<file path="config.mk">
export PLATFORM = asap7
export DESIGN_NAME = path_stim_gen
export DESIGN_NICKNAME = d
export VERILOG_FILES = /design/src/rtl/path_stim_gen.sv
export SDC_FILE = /design/constraint.sdc
export NUM_CORES = 1
export LEC_CHECK = 0
export BUFFER_PORTS_ARGS = -buffer_cell BUFx2_ASAP7_75t_R
export CORE_UTILIZATION = 47
export CORNER = BC
export DETAILED_ROUTE_END_ITERATION = 6
export PLACE_DENSITY = 0.69
export SLEW_MARGIN = 20
export SYNTH_ARGS = -nofsm -noshare
export SYNTH_HDL_FRONTEND = slang
export SYNTH_SLANG_ARGS = --single-unit
export TNS_END_PERCENT = 30
</file>
<file path="constraint.sdc">
# times in ps, capacitances in fF
create_clock -name clk -period 200 [get_ports clk]
set_input_delay 30 -clock clk [delete_from_list [all_inputs] [get_ports clk]]
set_output_delay 30 -clock clk [all_outputs]
set_load 0.5 [all_outputs]
</file>
<file path="src/rtl/path_stim_gen.sv">
// Timing-path stimulus generator: launches a patterned burst into a path and
// checks the captured return against the launched beats after lat+1 cycles.
//
// state | meaning
// IDLE  | waiting for start; counters hold the last burst's results
// RUN   | one beat on launch per cycle, N cycles
// DRAIN | lat+1 cycles so the last beats reach the compare tap
// DONE  | one-cycle done pulse, then back to IDLE
module path_stim_gen #(
  parameter int LEN_W = 8
) (
  input  logic             clk,
  input  logic             rst_n,
  input  logic             start,
  input  logic [1:0]       mode,
  input  logic [LEN_W-1:0] burst_len,
  input  logic [1:0]       lat,
  input  logic             ret,
  output logic             launch,
  output logic             busy,
  output logic             done,
  output logic [LEN_W-1:0] sent_cnt,
  output logic [7:0]       err_cnt
);

  typedef enum logic [1:0] {IDLE, RUN, DRAIN, DONE} state_t;

  state_t           state;
  logic [1:0]       mode_q;
  logic [1:0]       lat_q;
  logic [1:0]       drain_cnt;
  logic [LEN_W-1:0] len_q;
  logic [7:0]       lfsr;
  logic [3:0]       exp_d;
  logic [3:0]       exp_v;

  logic [7:0] lfsr_next;
  logic       next_beat;
  logic       last_beat;
  logic       mismatch;

  always_comb begin
    lfsr_next = {lfsr[0] ^ lfsr[2] ^ lfsr[3] ^ lfsr[4], lfsr[7:1]};
    last_beat = (sent_cnt == (len_q - LEN_W'(1)));
    mismatch  = ((state == RUN) || (state == DRAIN)) && exp_v[lat_q] && (exp_d[lat_q] != ret);
    next_beat = 1'b0;
    case (mode_q)
      2'b00:   next_beat = 1'b0;
      2'b01:   next_beat = 1'b1;
      2'b10:   next_beat = ~launch;
      default: next_beat = lfsr_next[0];
    endcase
  end

  always_ff @(posedge clk or negedge rst_n) begin
    if (!rst_n) begin
      state     <= IDLE;
      mode_q    <= 2'b00;
      lat_q     <= 2'b00;
      drain_cnt <= 2'b00;
      len_q     <= '0;
      lfsr      <= 8'h01;
      exp_d     <= 4'b0000;
      exp_v     <= 4'b0000;
      launch    <= 1'b0;
      busy      <= 1'b0;
      done      <= 1'b0;
      sent_cnt  <= '0;
      err_cnt   <= 8'h00;
    end else begin
      // Expected-value pipe: entry i holds the beat launched i+1 cycles ago.
      exp_d <= {exp_d[2:0], launch};
      exp_v <= {exp_v[2:0], (state == RUN)};
      if (mismatch && (err_cnt != 8'hFF))
        err_cnt <= err_cnt + 8'd1;

      case (state)
        IDLE: begin
          launch <= 1'b0;
          done   <= 1'b0;
          if (start) begin
            mode_q   <= mode;
            len_q    <= burst_len;
            lat_q    <= lat;
            sent_cnt <= '0;
            err_cnt  <= 8'h00;
            lfsr     <= 8'h01;
            // Stale entries deeper than the old tap must not leak into a new burst.
            exp_v    <= 4'b0000;
            busy     <= 1'b1;
            if (burst_len != '0) begin
              state  <= RUN;
              // Beat 0: const-1 and the LFSR seed's bit 0 are both 1.
              launch <= mode[0];
            end else begin
              state <= DONE;
              done  <= 1'b1;
            end
          end
        end

        RUN: begin
          sent_cnt <= sent_cnt + LEN_W'(1);
          lfsr     <= lfsr_next;
          if (last_beat) begin
            state     <= DRAIN;
            launch    <= 1'b0;
            drain_cnt <= lat_q;
          end else begin
            launch <= next_beat;
          end
        end

        DRAIN: begin
          if (drain_cnt == 2'b00) begin
            state <= DONE;
            done  <= 1'b1;
          end else begin
            drain_cnt <= drain_cnt - 2'd1;
          end
        end

        DONE: begin
          state <= IDLE;
          done  <= 1'b0;
          busy  <= 1'b0;
        end

        default: begin
          state  <= IDLE;
          launch <= 1'b0;
          busy   <= 1'b0;
          done   <= 1'b0;
        end
      endcase
    end
  end

endmodule

</file>
==> metrics, run 1 <==
Tot GR Track Use 0.0765; max_cap viols 0; placer's final routability congestion estimate about 0.51; DP Area roughly 49 sq um; crit path kind flop to flop; Fmax just under 5 GHz; synth top area cells DFFASRHQNx1 (48%), AO21x1 (6.0%), INVx1 (4.3%), AND3x1 (3.2%), NOR2x1 (3.2%); pin count of the biggest net entering global routing 25; Buffers on Ports 34; CP bufs+invs 0; Antenna Nets Post-Route 0; Final Hold Viols 0; core footprint ~85 sq um; post-route insts no fill approximately 470; CP Data Required Time ~230 ps; Max Slew Vio Count 0; area leader, netlist DFFASRHQNx1; Initial Utilization 0.478; Cell Pwr Density between 10000 and 15000 nW/um^2; vias in the first global route about 2800; Worst setup EP type flop; clock buffer depth 2; Die ar. between 100 and 150 sq um; Clock Latency Late Sink ~42 ps; first-pass GRT wire length around 1200 um; ys flop type DFFASRHQNx1; Post-Syn Instances 272; root buffer cell BUFx2; post-synthesis instance area 40.5 sq um; area share of the largest cell type after synthesis 0.477; Critical Path, Cell by Cell AND4x2 -> AND5x1 -> OR3x2 -> AND3x4 -> AO211x2 -> OA21x2; synthesis-stage register bit count roughly 50; dpl hpwl approximately 570 um; slowest CP cell DFFASRHQNx1; CTS tree done; share of cells above drive strength 1 0.352; Vias roughly 2800; sequential share of the synthesized area 0.477; setup violators final 3; RSZ-0062 raised after global routing yes; Startpoint Class flop; clk slew on worst S/H paths ~34 ps; I/O pin count 35; drt via density 6.08; run status complete, but fails checks; clock sinks roughly 50; violated checks negative setup slack; Critical Path Fanout Max 6; Netlist cell types 40; Mean Syn Cell Area 0.149 sq um; Chip Height between 10 and 15 um; drt wl/cell between 1.5 and 2 um; DIE WIDTH 11.3 um; Slew HR 0.818; Worst Skew approximately 3.8 ps; most instantiated library cell after synthesis DFFASRHQNx1; leakage dissipation 0.0295 uW; nets@finish around 410; placed insts 440; initial drt markers between 40 and 50; reg2reg start len_q[2]; cell area after layout ~51 sq um; Hold Path Depth 3; Commonest cells post-synth DFFASRHQNx1 (51), INVx1 (40), AO21x1 (28); Hold Crit Start lat[0]; Worst Hold End lat_q[0]; Filler cells about 470; Critical Path AT ~230 ps; area growth from synthesis to layout 26.6%; Largest delay share family, worst path simple AND/OR/NAND/NOR gates; 1st-pass router iterations 2; synth warn 1; max incr delay on CP 51 ps; final period utilization 1.01; FFs w/ async S/R, synth 1.00; Reg2Reg Setup Slack -1 ps; drc violations 0; Slew @ Worst Pin 58.3 ps; final wirelength between 700 and 800 um; minimum clock period just over 200 ps; Num CTS Buffers 5; grt total ovfl 0; r2r worst-path depth 6; final worst slack -1.35 ps; Peak VDD IR approximately 5 mV; # diodes 0; # rows 34; worst hold-check path type primary input to flop; H-tree depth 2; setup TNS -2.63 ps; Reg2Reg Capture Point drain_cnt[1]
-- kinds of logic after synthesis --
group,count (synthesis),synth area share
AOI/OAI and AO/OA,69,0.197
xor gates and xnor gates,13,0.0518
buffers and inverters,51,0.0666
DFF,51,0.477
other,1,0.00108
and+or+nand+nor,87,0.206
-- flip-flops by register name, summed over array words and instances (netlist names) --
name / flops
busy: 1
mode_q: 2
launch: 1
drain_cnt: 2
sent_cnt: 8
lat_q: 2
err_cnt: 8
exp_v: 4
lfsr: 8
done: 1
exp_d: 4
state: 2
len_q: 8
-- what timing repair did --
action	CTS	global route
endpoints found under the hold margin	21	2
setup buffers	3	4
gates resized for setup	0	4
hold buffers	9	1
pin swaps	3	13
endpoints found under the setup margin	5	11
cloned	0	1
-- worst max-delay path by stage --
stage,depth (start not counted),slack (ps),from,end
3_5_place_dp,6,-4,len_q[2],drain_cnt[0]
6_report,6,-1,len_q[2],drain_cnt[1]
5_1_grt,6,-6,len_q[2],drain_cnt[0]
4_1_cts,6,-3,len_q[2],drain_cnt[0]
3_3_place_gp,6,-2,len_q[2],drain_cnt[0]
2_1_floorplan,7,-5,len_q[1],drain_cnt[0]
-- metal layers --
metal / vias up / global-route usage / routed length, um
M4: 28 / 0.0213 / 54
M6: 0 / 0 / 0
M5: 0 / 0.0214 / 27
M2: 1571 / 0.171 / 277
M7: - / 0 / 0
M3: 113 / 0.159 / 393
M1: 1122 / - / -
-- area by class of cell --
| cell class | count | area, sq um | area share |
|---|---|---|---|
| repair buffers | 77 | 6.33 | 0.123 |
| clock buffers | 7 | 0.714 | 0.0139 |
| inverters | 42 | 1.92 | 0.0375 |
| flip-flops and latches | 51 | 19.3 | 0.377 |
| well taps | 68 | 1.98 | 0.0387 |
| tie cells | 51 | 2.23 | 0.0435 |
| clock inverters | 1 | 0.0875 | 0.00171 |
| multi-input cells | 169 | 18.7 | 0.364 |
-- through the flow --
stage / util / total power (uW) / hold slack, ps / worst slack (ps)
after floorplan: - / 461 / 4.21 / -4.68
after global placement: 0.576 / 529 / 33.2 / -2.48
after detailed placement: 0.576 / 532 / 33.4 / -4.33
after CTS: 0.596 / 736 / 0.589 / -2.59
after global routing: 0.605 / 758 / 5.74 / -6.32
final: 0.605 / 733 / 8.01 / -1.35
-- report_power, final --
group          internal (uW)  switching (uW)  total, uW  leakage (uW)
registers                316            23.5        339       0.00583
logic                   95.1            95.1        190        0.0231
clock network           82.8             121        204      0.000587
total                    494             240        733        0.0295
-- worst register-to-register path, stage delays in order (launching register included) --
cell         delay (ps)
DFFASRHQNx1          51
AND4x2               37
AND5x1               30
OR3x2                15
AND3x4               22
AO211x2              20
OA21x2               15
-- layout by cell type, fill, tap and decap left out, types with 2 or more instances in the layout --
master       synthesis  routed
DFFASRHQNx1         51      51
TIEHIx1              1      51
BUFx2                5      49
INVx1               40      40
BUFx3                3      29
AO21x1              28      28
NOR2x1              15      15
AND3x1              15      15
NAND2x1             11      11
OR3x1               10       9
OA21x2               9       9
OAI22x1              8       8
AND2x2               7       7
OR4x1                7       7
OR2x2                7       7
OAI21x1              6       6
XOR2x2               6       6
XNOR2x2              6       6
OA211x2              4       4
BUFx6f               1       4
OR5x1                3       3
AND5x1               3       3
AO32x1               3       3
OR3x2                1       2
AND3x4               1       2
AO31x2               2       2
AOI21x1              2       2
AOI22x1              2       2
AO211x2              2       2
BUFx8                0       2
No activity file was read; power rests on OpenSTA's default activity.
==> run 2, diff against run 1 <==
--- a/config.mk
+++ b/config.mk
@@ -9,7 +9,7 @@
 export CORE_UTILIZATION = 47
 export CORNER = BC
 export DETAILED_ROUTE_END_ITERATION = 6
-export PLACE_DENSITY = 0.69
+export PLACE_DENSITY = 0.71
 export SLEW_MARGIN = 20
 export SYNTH_ARGS = -nofsm -noshare
 export SYNTH_HDL_FRONTEND = slang
==> metrics, run 2 (synthesis gave the netlist of run 1 again) <==
run status complete, but fails checks (unchanged); violated checks negative setup slack (unchanged); crit path kind flop to flop (unchanged); RSZ-0062 raised after global routing yes (unchanged); final wirelength 756 um (was 753 um); Chip Height 11.3 um (unchanged); area growth from synthesis to layout 25.8% (was 26.6%); Antenna Nets Post-Route 0 (unchanged); leakage dissipation 0.0291 uW (was 0.0295 uW); final worst slack -3.05 ps (was -1.35 ps); post-route insts no fill 466 (unchanged); Power Total 710 uW (was 733 uW); Fmax 4.92 GHz (was 4.97 GHz); H-tree depth 2 (unchanged); placed insts 441 (was 440); wl on M2 289 um (was 277 um); final design utilization 0.601 (was 0.605); drt wl/cell 1.62 um (about the same); DIE WIDTH 11.3 um (unchanged); initial drt markers 70 (was 47); routed length on M4 65 um (was 54 um); Critical Path Fanout Max 4 (was 6); Num CTS Buffers 5 (unchanged); Tot GR Track Use 0.0765 (about the same); clock buffer depth 2 (unchanged); CP Data Required Time 234 ps (was 230 ps); share of cells above drive strength 1 0.349 (was 0.352); Worst setup EP type flop (unchanged); worst hold-check path type primary input to flop (unchanged); 1st-pass router iterations 3 (was 2); Slew @ Worst Pin 74.6 ps (was 58.3 ps); Hold WS 6.98 ps (was 8.01 ps); I/O pin count 35 (unchanged); setup violators final 7 (was 3); Slew HR 0.767 (was 0.818); Critical Path AT 237 ps (was 232 ps); drc violations 0 (unchanged); Clock Latency Late Sink 45 ps (was 42 ps); minimum clock period 203 ps (was 201 ps); final period utilization 1.02 (was 1.01); Filler cells 482 (was 468); Worst Skew 5.53 ps (was 3.81 ps); Final Hold Viols 0 (unchanged); Die ar. 127 sq um (unchanged); # diodes 0 (unchanged); clk slew on worst S/H paths 38 ps (was 34 ps); M3 WL 374 um (was 393 um); placer's final routability congestion estimate 0.552 (was 0.510); Startpoint Class flop (unchanged); # rows 34 (unchanged); Peak VDD IR 5.41 mV (was 4.99 mV); clock sinks 51 (unchanged); most frequent cells in the layout DFFASRHQNx1 (51), TIEHIx1 (51), BUFx2 (49), INVx1 (40), BUFx3 (30) (was DFFASRHQNx1 (51), TIEHIx1 (51), BUFx2 (49), INVx1 (40), BUFx3 (29)); vias in the first global route 2742 (was 2778); cell area after layout 51.0 sq um (was 51.3 sq um); Buffers on Ports 34 (unchanged); core footprint 84.8 sq um (unchanged); first-pass GRT wire length 1260 um (was 1240 um); Initial Utilization 0.478 (unchanged); dpl hpwl 586 um (was 574 um); DP Area 48.8 sq um (about the same); Max Slew Vio Count 0 (unchanged); max_cap viols 0 (unchanged); CTS tree done (unchanged); nets@finish 413 (unchanged); Cell Pwr Density 13900 nW/um^2 (was 14300 nW/um^2); Vias 2926 (was 2834); root buffer cell BUFx2 (unchanged); grt total ovfl 0 (unchanged); drt via density 6.28 (was 6.08); pin count of the biggest net entering global routing 23 (was 25)
-- run 2: cell types whose count changed in the layout (fill, tap and decap cells not counted), sizes merged --
| cell | previous run | this run |
|---|---|---|
| INV | 43 | 45 |
| BUF | 84 | 82 |
-- run 2: per-layer routing --
layer,global-route usage,up-vias,share of wire
M5,0.0204,0,0.034
M6,0,0,0
M4,0.0197,27,0.086
M1,-,1122,-
M2,0.179,1622,0.38
M7,0,-,0
M3,0.154,155,0.49
-- run 2: worst paths after layout --
check	from	end	slack, ps	depth (start not counted)
worst max register to register	len_q[2]	state[1]	-3	7
min in group asynchronous	rst_n	err_cnt[6]	11	3
worst min register to register	exp_d[1]	exp_d[2]	34	1
worst min-delay path	mode[1]	mode_q[1]	7	3
max in group asynchronous	rst_n	lat_q[1]	128	4
worst max-delay path	len_q[2]	state[1]	-3	7
-- run 2: area by class of cell --
class | instances | area, sq um | area share
inverter | 42 | 1.92 | 0.0378
tie | 51 | 2.23 | 0.0438
timing repair buffer | 77 | 6.27 | 0.123
clock buffer | 5 | 0.365 | 0.00715
multi-input combinational | 169 | 18.6 | 0.365
sequential | 51 | 19.3 | 0.379
clock inverter | 3 | 0.277 | 0.00544
tap | 68 | 1.98 | 0.0389
-- run 2: timing repair --
action                                 in CTS  in global routing
hold buffers                                9                  1
setup endpoints to repair                   7                 12
pin swaps                                   7                  8
gates resized for setup                     0                  1
endpoints found under the hold margin      26                  3
setup buffers                               3                  4
-- run 2: critical path, cell delays in order (launching register included) --
cell and delay (ps):
DFFASRHQNx1 52, BUFx3 17, XOR2x2 21, OR3x1 21, AO21x1 16, AOI22x1 19
AND3x2 24, AO221x2 23
-- run 2: report_power, final --
group / total (uW) / switching (uW) / internal [uW]
combinational: 188 / 93.6 / 94.7
sequential: 339 / 23.3 / 316
clock: 182 / 136 / 46.6
-- run 2: per-stage QoR --
step | setup slack [ps] | setup TNS, ps
detailed placement | -3.02 | -5.77
finish | -3.05 | -12.7
global placement | -0.841 | -1.67
CTS | -5.11 | -19.9
global route | -6.90 | -57.2
floorplan | -4.68 | -13.9
